### src/rtl/fc_seq_pkg.sv
// Shared types and helpers for the fully-connected layer sequencer.
package fc_seq_pkg;

  typedef enum logic [1:0] {LOAD, SETTLE, CAPTURE, DRAIN} state_t;

  // Index width with a 1-bit floor so single-entry arrays still get a pointer.
  function automatic int idx_w(input int n);
    return (n > 1) ? $clog2(n) : 1;
  endfunction

endpackage

### src/rtl/fc_layer_seq_if.sv
// Activation input stream and neuron result output stream of fc_layer_seq.
interface fc_layer_seq_if
  import fc_seq_pkg::*;
#(
  parameter int WIDTH = 8,
  parameter int OW    = 22,
  parameter int IW    = idx_w(10)
);

  logic                 in_valid;
  logic                 in_ready;
  logic [WIDTH-1:0]     in_data;
  logic                 in_last;
  logic                 out_valid;
  logic                 out_ready;
  logic signed [OW-1:0] out_data;
  logic [IW-1:0]        out_idx;
  logic                 out_last;

  modport master (
    output in_valid, in_data, in_last, out_ready,
    input  in_ready, out_valid, out_data, out_idx, out_last
  );

  modport slave (
    input  in_valid, in_data, in_last, out_ready,
    output in_ready, out_valid, out_data, out_idx, out_last
  );

endinterface

### src/rtl/fc_argmax.sv
// Running signed maximum over result beats; ties keep the lower index.
module fc_argmax
  import fc_seq_pkg::*;
#(
  parameter int OW = 22,
  parameter int NW = 4
) (
  input  logic                 clk,
  input  logic                 rst_n,
  input  logic                 fire,
  input  logic                 first,
  input  logic                 last,
  input  logic signed [OW-1:0] data,
  input  logic [NW-1:0]        idx,
  output logic                 cls_valid,
  output logic [NW-1:0]        cls_idx
);

  logic signed [OW-1:0] max_q;
  logic [NW-1:0]        max_idx_q;
  logic                 take;

  // Strict greater-than so an equal later value never displaces the earlier one.
  assign take      = first || (data > max_q);
  assign cls_valid = fire && last;
  assign cls_idx   = take ? idx : max_idx_q;

  always_ff @(posedge clk or negedge rst_n) begin
    if (!rst_n) begin
      max_idx_q <= '0;
    end else if (fire && take) begin
      max_idx_q <= idx;
    end
  end

  always_ff @(posedge clk) begin
    if (fire && take) begin
      max_q <= data;
    end
  end

endmodule

### src/rtl/fc_layer_seq.sv
// Frame sequencer for one constant-coefficient FC layer: buffer, settle, capture, drain.
// Optional FC_ARGMAX_EN adds a per-frame argmax classification output.
module fc_layer_seq
  import fc_seq_pkg::*;
#(
  parameter int WIDTH  = 8,
  parameter int IN     = 128,
  parameter int NEUR   = 10,
  parameter int OW     = 22,
  parameter int SETTLE = 4
) (
  input  logic                   clk,
  input  logic                   rst_n,
  fc_layer_seq_if.slave          io,
  output logic [IN*WIDTH-1:0]    x_bus,
  input  logic [NEUR*OW-1:0]     z_bus,
  output logic                   err_short
`ifdef FC_ARGMAX_EN
  ,
  output logic                   cls_valid,
  output logic [idx_w(NEUR)-1:0] cls_idx
`endif
);

  localparam int PW = idx_w(IN);
  localparam int NW = idx_w(NEUR);
  localparam int SC = (SETTLE > 0) ? SETTLE : 1;
  localparam int CW = idx_w(SC);

  state_t               state;
  logic [PW-1:0]        wr_ptr;
  logic [CW-1:0]        settle_cnt;
  logic [WIDTH-1:0]     xbuf [IN];
  logic signed [OW-1:0] res [NEUR];
  logic                 in_ready;
  logic                 out_valid;
  logic                 out_last;
  logic [NW-1:0]        out_idx;
  logic                 accept;
  logic                 at_end;

  assign accept = in_ready && io.in_valid;
  assign at_end = (wr_ptr == PW'(IN - 1));

  always_ff @(posedge clk or negedge rst_n) begin
    if (!rst_n) begin
      state      <= fc_seq_pkg::LOAD;
      in_ready   <= 1'b1;
      out_valid  <= 1'b0;
      out_idx    <= '0;
      out_last   <= 1'b0;
      err_short  <= 1'b0;
      wr_ptr     <= '0;
      settle_cnt <= '0;
      for (int k = 0; k < IN; k++) xbuf[k] <= '0;
    end else begin
      case (state)
        // LOAD: fill the buffer; a short frame zero-pads the untouched tail.
        fc_seq_pkg::LOAD: begin
          if (accept) begin
            xbuf[wr_ptr] <= io.in_data;
            wr_ptr       <= wr_ptr + 1'b1;
            if (io.in_last && !at_end) begin
              for (int k = 0; k < IN; k++) begin
                if (k > int'(wr_ptr)) xbuf[k] <= '0;
              end
              err_short <= 1'b1;
            end
            if (io.in_last || at_end) begin
              state      <= fc_seq_pkg::SETTLE;
              in_ready   <= 1'b0;
              settle_cnt <= '0;
            end
          end
        end
        // SETTLE: bus frozen while the combinational neuron trees resolve.
        fc_seq_pkg::SETTLE: begin
          if (settle_cnt == CW'(SC - 1)) state <= fc_seq_pkg::CAPTURE;
          else                           settle_cnt <= settle_cnt + 1'b1;
        end
        fc_seq_pkg::CAPTURE: begin
          state     <= fc_seq_pkg::DRAIN;
          out_valid <= 1'b1;
          out_idx   <= '0;
          out_last  <= (NEUR == 1);
        end
        // DRAIN: one result per accepted beat, then reopen the input.
        fc_seq_pkg::DRAIN: begin
          if (io.out_ready) begin
            if (out_last) begin
              out_valid <= 1'b0;
              out_idx   <= '0;
              out_last  <= 1'b0;
              wr_ptr    <= '0;
              in_ready  <= 1'b1;
              state     <= fc_seq_pkg::LOAD;
            end else begin
              out_idx  <= out_idx + 1'b1;
              out_last <= (NW'(out_idx + 1'b1) == NW'(NEUR - 1));
            end
          end
        end
        default: state <= fc_seq_pkg::LOAD;
      endcase
    end
  end

  // Results are pure data: captured once per frame, no reset needed.
  always_ff @(posedge clk) begin
    if (state == fc_seq_pkg::CAPTURE) begin
      for (int j = 0; j < NEUR; j++) res[j] <= $signed(z_bus[j*OW +: OW]);
    end
  end

  for (genvar g = 0; g < IN; g++) begin : g_xbus
    assign x_bus[g*WIDTH +: WIDTH] = xbuf[g];
  end

  assign io.in_ready  = in_ready;
  assign io.out_valid = out_valid;
  assign io.out_idx   = out_idx;
  assign io.out_last  = out_last;
  assign io.out_data  = res[out_idx];

`ifdef FC_ARGMAX_EN
  logic out_fire;
  assign out_fire = out_valid && io.out_ready;

  fc_argmax #(.OW(OW), .NW(NW)) u_argmax (
    .clk       (clk),
    .rst_n     (rst_n),
    .fire      (out_fire),
    .first     (out_idx == '0),
    .last      (out_last),
    .data      (res[out_idx]),
    .idx       (out_idx),
    .cls_valid (cls_valid),
    .cls_idx   (cls_idx)
  );
`endif

endmodule
### src/flat_wrapper.sv
// flat-port wrapper written by rule: the top's interface ports become plain ports
module fc_layer_seq_flat import fc_seq_pkg::*;
#(
  parameter int WIDTH  = 8,
  parameter int IN     = 128,
  parameter int NEUR   = 10,
  parameter int OW     = 22,
  parameter int SETTLE = 4
)
  (clk, rst_n, x_bus, z_bus, err_short, io_in_valid, io_in_data, io_in_last, io_out_ready, io_in_ready, io_out_valid, io_out_data, io_out_idx, io_out_last);
  fc_layer_seq_if #(.WIDTH(WIDTH), .OW(OW)) io_i ();
  input  logic clk;
  input  logic rst_n;
  output logic [IN*WIDTH-1:0] x_bus;
  input  logic [NEUR*OW-1:0] z_bus;
  output logic err_short;
  input wire logic [$bits(io_i.in_valid)-1:0] io_in_valid;
  input wire logic [$bits(io_i.in_data)-1:0] io_in_data;
  input wire logic [$bits(io_i.in_last)-1:0] io_in_last;
  input wire logic [$bits(io_i.out_ready)-1:0] io_out_ready;
  output wire logic [$bits(io_i.in_ready)-1:0] io_in_ready;
  output wire logic [$bits(io_i.out_valid)-1:0] io_out_valid;
  output wire logic [$bits(io_i.out_data)-1:0] io_out_data;
  output wire logic [$bits(io_i.out_idx)-1:0] io_out_idx;
  output wire logic [$bits(io_i.out_last)-1:0] io_out_last;
  assign io_i.in_valid = io_in_valid;
  assign io_i.in_data = io_in_data;
  assign io_i.in_last = io_in_last;
  assign io_i.out_ready = io_out_ready;
  assign io_in_ready = io_i.in_ready;
  assign io_out_valid = io_i.out_valid;
  assign io_out_data = io_i.out_data;
  assign io_out_idx = io_i.out_idx;
  assign io_out_last = io_i.out_last;
  fc_layer_seq #(.WIDTH(WIDTH), .IN(IN), .NEUR(NEUR), .OW(OW), .SETTLE(SETTLE)) u_core (.clk(clk), .rst_n(rst_n), .io(io_i), .x_bus(x_bus), .z_bus(z_bus), .err_short(err_short));
endmodule
### config.mk
export PLATFORM = asap7
export DESIGN_NAME = fc_layer_seq_flat
export DESIGN_NICKNAME = d
export VERILOG_FILES = /design/src/rtl/fc_seq_pkg.sv /design/src/rtl/fc_layer_seq_if.sv /design/src/rtl/fc_argmax.sv /design/src/rtl/fc_layer_seq.sv /design/src/flat_wrapper.sv
export SDC_FILE = /design/constraint.sdc
export NUM_CORES = 2
export LEC_CHECK = 0
export BUFFER_PORTS_ARGS = -buffer_cell BUFx2_ASAP7_75t_R
export CORE_UTILIZATION = 30
export CORNER = BC
export DETAILED_ROUTE_END_ITERATION = 10
export HOLD_SLACK_MARGIN = 10.0
export PLACE_DENSITY_LB_ADDON = 0.2
export SYNTH_ARGS = -nofsm -noshare
export SYNTH_HDL_FRONTEND = slang
export SYNTH_HIERARCHICAL = 1
export SYNTH_MINIMUM_KEEP_SIZE = 0
export SYNTH_SLANG_ARGS = --single-unit
### constraint.sdc
# times in ps, capacitances in fF
create_clock -name clk -period 235 [get_ports clk]
set_clock_uncertainty 10 [all_clocks]
set_input_delay 35.25 -clock clk [delete_from_list [all_inputs] [get_ports clk]]
set_output_delay 35.25 -clock clk [all_outputs]
set_load 0.5 [all_outputs]
==> impl_metrics.csv <==
group,metric,value,unit
sta,fin_tns_setup,-15268,ps
critical_path,path_delay_family,"compound AO/OA/AOI/OAI gates",
power_and_ir_drop,p_int,25380,uW
finish,layout.cells.most_common_list,"2851 x BUFx2_ASAP7_75t_R, 1043 x DFFASRHQNx1_ASAP7_75t_R, 1043 x TIEHIx1_ASAP7_75t_R",
grt,grt_overflow_total,0,
finish,antenna_cells_inserted,0,
critical_path,r2r-end,"u_core/x_bus[671]",
power_and_ir_drop,power.switching,13040,uW
power_and_ir_drop,share_clk_of_total_power,0.203,
grt,m3_usage,0.2905,
synth,synthesized_area_per_cell,0.1439,um2
drt,dr_vias_cell,7.586,
power_and_ir_drop,combinationalPowerShare,0.435,
die,num_io_pins,1287,
sta,finalCriticalPeriod,340.1,ps
sta,setup_viol,1051,
grt,first_global_vias,70820,
power_and_ir_drop,post-layout-total-power,38420,uW
die,floorplan.die.width,55.87,um
die,initial_standard_cell_utilization_of_the_core,0.3009,
critical_path,timing.critical_path.required,190,ps
grt,most_crowded_layer_gr,"M2",
clock_tree,tritoncts.num_buffers,71,
critical_path,timing.critical_path.from,"u_core/io.out_idx[0]",
drt,ant_nets_after_route,0,
drt,totalWireLength,38980,um
sta,maxSlewHeadroom,0.5672,
drt,routed_wire_length_per_instance,3.575,um
sta,max_clock_freq,2940,MHz
clock_tree,source_to_sink_clock_delay_at_the_later_pin_of_the_worst_skew_pair,79,ps
sta,final_hold_violations,0,
critical_path,crit_buf_inv,3,
status,outcome,"finished, violations left",
placement,detailed_place_hpwl,26180,um
critical_path,cp-end-kind,"output pin",
finish,final_design_area_no_fill,0.001234,mm2
power_and_ir_drop,power-per-cell-area,31120,mW/mm2
critical_path,r2r_slack,-25,ps
flow_run,cap_violations,0,
clock_tree,cts_tree,"built",
power_and_ir_drop,share_seq_of_total_power,0.361,
clock_tree,clkSlewWorstSetupHoldPaths,14,ps
synth,synth_top_area_frac,0.4542,
die,num_rows,199,
grt,gr-usage-m2,0.3015,
critical_path,critPathArrivalTime,295,ps
drt,drt_pre_antenna_iters,5,
synth,prevailing_post_synth_register_cell,"DFFASRHQNx1_ASAP7_75t_R",
critical_path,path_depth,7,
placement,cell_area_reported_after_detailed_placement,0.001044,mm2
finish,finish.utilization,0.4268,
finish,final_cell_count_no_fill,10900,
grt,use_m4,0.06040,
clock_tree,clk_path_buf_depth,3,
die,design.core.area,0.002893,mm2
hold_path,whs_path_depth,5,
sta,layout_setup_ws,-105.1,ps
critical_path,crit_fanout,24,
synth,synth-async-reset-ratio,0.8258,
die,floorplan.die_area,0.003121,mm2
synth,synth_sequential_area_ratio,0.5279,
power_and_ir_drop,irDropWorstVdd,0.01192,V
synth,synthTopCellsByArea,"DFFASRHQNx1_ASAP7_75t_R 45%, OA211x2_ASAP7_75t_R 12%, NAND2x1_ASAP7_75t_R 8.4%, DFFHQNx1_ASAP7_75t_R 7.4%, AO21x1_ASAP7_75t_R 5.6%",
status,failed_checks,"setup timing",
drt,detailedRoute.firstIterationViolations,2437,
power_and_ir_drop,sw_frac_of_total,0.3393,
die,die_height,55.87,um
sta,timing.final.crit_share,1.447,
synth,yosys_register_bits,1263,
grt,grt_pass1_wl,51950,um
drt,drcViolationCount,0,
critical_path,timing.critical_path.cells,"BUFx6f -> BUFx6f -> AND2x4 -> AO21x1 -> AOI22x1 -> AO33x2 -> BUFx3",
drt,vias,82710,
clock_tree,cts.root.buffer_cell,"BUFx16f_ASAP7_75t_R",
synth,mappedNetlistArea,870.5,um2
critical_path,cp-start-kind,"flip-flop",
finish,final_layout_size_suffix_gt1_frac,0.4883,
synth,synth_top_cell_by_area,"DFFASRHQNx1_ASAP7_75t_R",
sta,final-max-slew-violation-count,0,
clock_tree,cts.sinks,1263,
critical_path,worst_r2r_path_depth,9,
critical_path,worstSetupPathType,"reg2out",
critical_path,cell_with_the_largest_stage_delay_on_the_worst_path,"DFFASRHQNx1_ASAP7_75t_R",
grt,groute.usage.overall,0.1406,
clock_tree,cts.htree.levels,3,
critical_path,critical_path.most_common_cell,"BUFx6f_ASAP7_75t_R",
sta,rsz0062_at_grt,"yes",
synth,netlist_cell_types,45,
grt,maximum_number_of_pins_on_one_net_before_global_route_repair,71,
critical_path,cp-endpoint,"io_out_data[3]",
placement,placement.io_buffers,1286,
finish,syn2layout_area_growth,41.81,%
hold_path,hold_path.class,"in2reg",
power_and_ir_drop,leakagePower,0.7084,uW
synth,yosysWarnings,39,
sta,tightest_slew,138.5,ps
synth,synthCells,6049,
placement,finalWeightedCongestion,0.6139,
finish,nNetsFinal,10480,
critical_path,r2r_startpoint,"u_core/wr_ptr[2]",
placement,placedCellCount,9002,
finish,final_common_cell,"BUFx2_ASAP7_75t_R",
critical_path,stage_delay_of_the_slowest_cell_on_the_critical_path,46,ps
registers in the layout, summed over array words and instances, names as in the netlist:
signal / cells
u_core/err_short: 1
u_core/state: 2
u_core/io.in_ready: 1
u_core/x_bus: 1024
u_core/res: 220
u_core/settle_cnt: 2
u_core/io.out_idx: 4
u_core/io.out_valid: 1
u_core/wr_ptr: 7
u_core/io.out_last: 1
Yosys cell counts, drive strengths merged, types with 38 or more instances:
cell type,n
AND2,124
AND3,47
AO21,569
AO32,77
BUF,515
DFFASRHQN,1043
DFFHQN,220
INV,1053
NAND2,847
NOR2,254
OA21,38
OA211,897
OAI21,40
OR2,62
OR3,113
worst register-to-register path, stage by stage (launching register included):
cell and delay, ps:
DFFASRHQNx1_ASAP7_75t_R 49, BUFx6f_ASAP7_75t_R 19, BUFx6f_ASAP7_75t_R 16, BUFx6f_ASAP7_75t_R 16
NAND2x2_ASAP7_75t_R 8, OR4x2_ASAP7_75t_R 40, OR3x1_ASAP7_75t_R 34, BUFx6f_ASAP7_75t_R 20
NAND2x1_ASAP7_75t_R 12, OA211x2_ASAP7_75t_R 21
cells by family after synthesis:
group | Yosys count | share of synthesized area
AOI/OAI and AO/OA | 1709 | 0.2120
buffers and inverters | 1568 | 0.1062
and+or+nand+nor | 1508 | 0.1539
DFF | 1263 | 0.5279
other | 1 | 0.00005025
how the worst min path moves through the flow:
stage,end,start,slack (ps)
final,u_core/x_bus[3],io_in_data[3],25
after global routing,u_core/io.in_ready,io_in_valid,24
after CTS,u_core/res[6][11],z_bus[143],10
after detailed placement,u_core/x_bus[1014],u_core/x_bus[1014],29
after global placement,u_core/x_bus[1013],u_core/x_bus[1013],29
after floorplan,u_core/io.in_ready,rst_n,-0.5
final cells by class:
type / instances / area [um2]
multi-input cells: 3228 / 328.0
well taps: 599 / 17.47
fillers: 13940 / 1658
inverters: 1053 / 46.48
repair inverters: 2 / 0.1750
flip-flops and latches: 1263 / 459.5
clock inverters: 34 / 5.045
repair buffers: 3583 / 297.4
clock buffers: 98 / 34.82
tie cells: 1043 / 45.62
repair_timing:
action	CTS	global route
cloned	44	26
setup buffers	100	50
hold endpoints to repair	1687	0
setup endpoints to repair	1010	1260
hold buffers	1562	0
pin swaps	169	162
gates resized for setup	238	170
stage by stage:
step	hold WS [ps]	worst slack, ps
after global placement	28.95	-21.30
after detailed placement	28.51	-24.89
after global routing	23.99	-106.5
after floorplan	-0.5417	0.7204
final	24.89	-105.1
after CTS	10.01	-109.4
power groups by stage:
| stage | combinational [uW] | sequential (uW) | clock [uW] |
|---|---|---|---|
| final | 16700 | 13900 | 7810 |
| after floorplan | 9510 | 13600 | 0 |
| after CTS | 16200 | 13800 | 7820 |
| after global placement | 14800 | 13900 | 0 |
| after global routing | 17300 | 14000 | 8040 |
| after detailed placement | 14800 | 13900 | 0 |
per-layer routing:
metal / wire (um) / vias to the layer above
M1: - / 27190
M2: 12930 / 46480
M3: 19070 / 7762
M4: 5386 / 1255
M5: 1549 / 22
M6: 26 / 6
M7: 10 / -
Note: power is estimated with default switching activity, not from simulation.
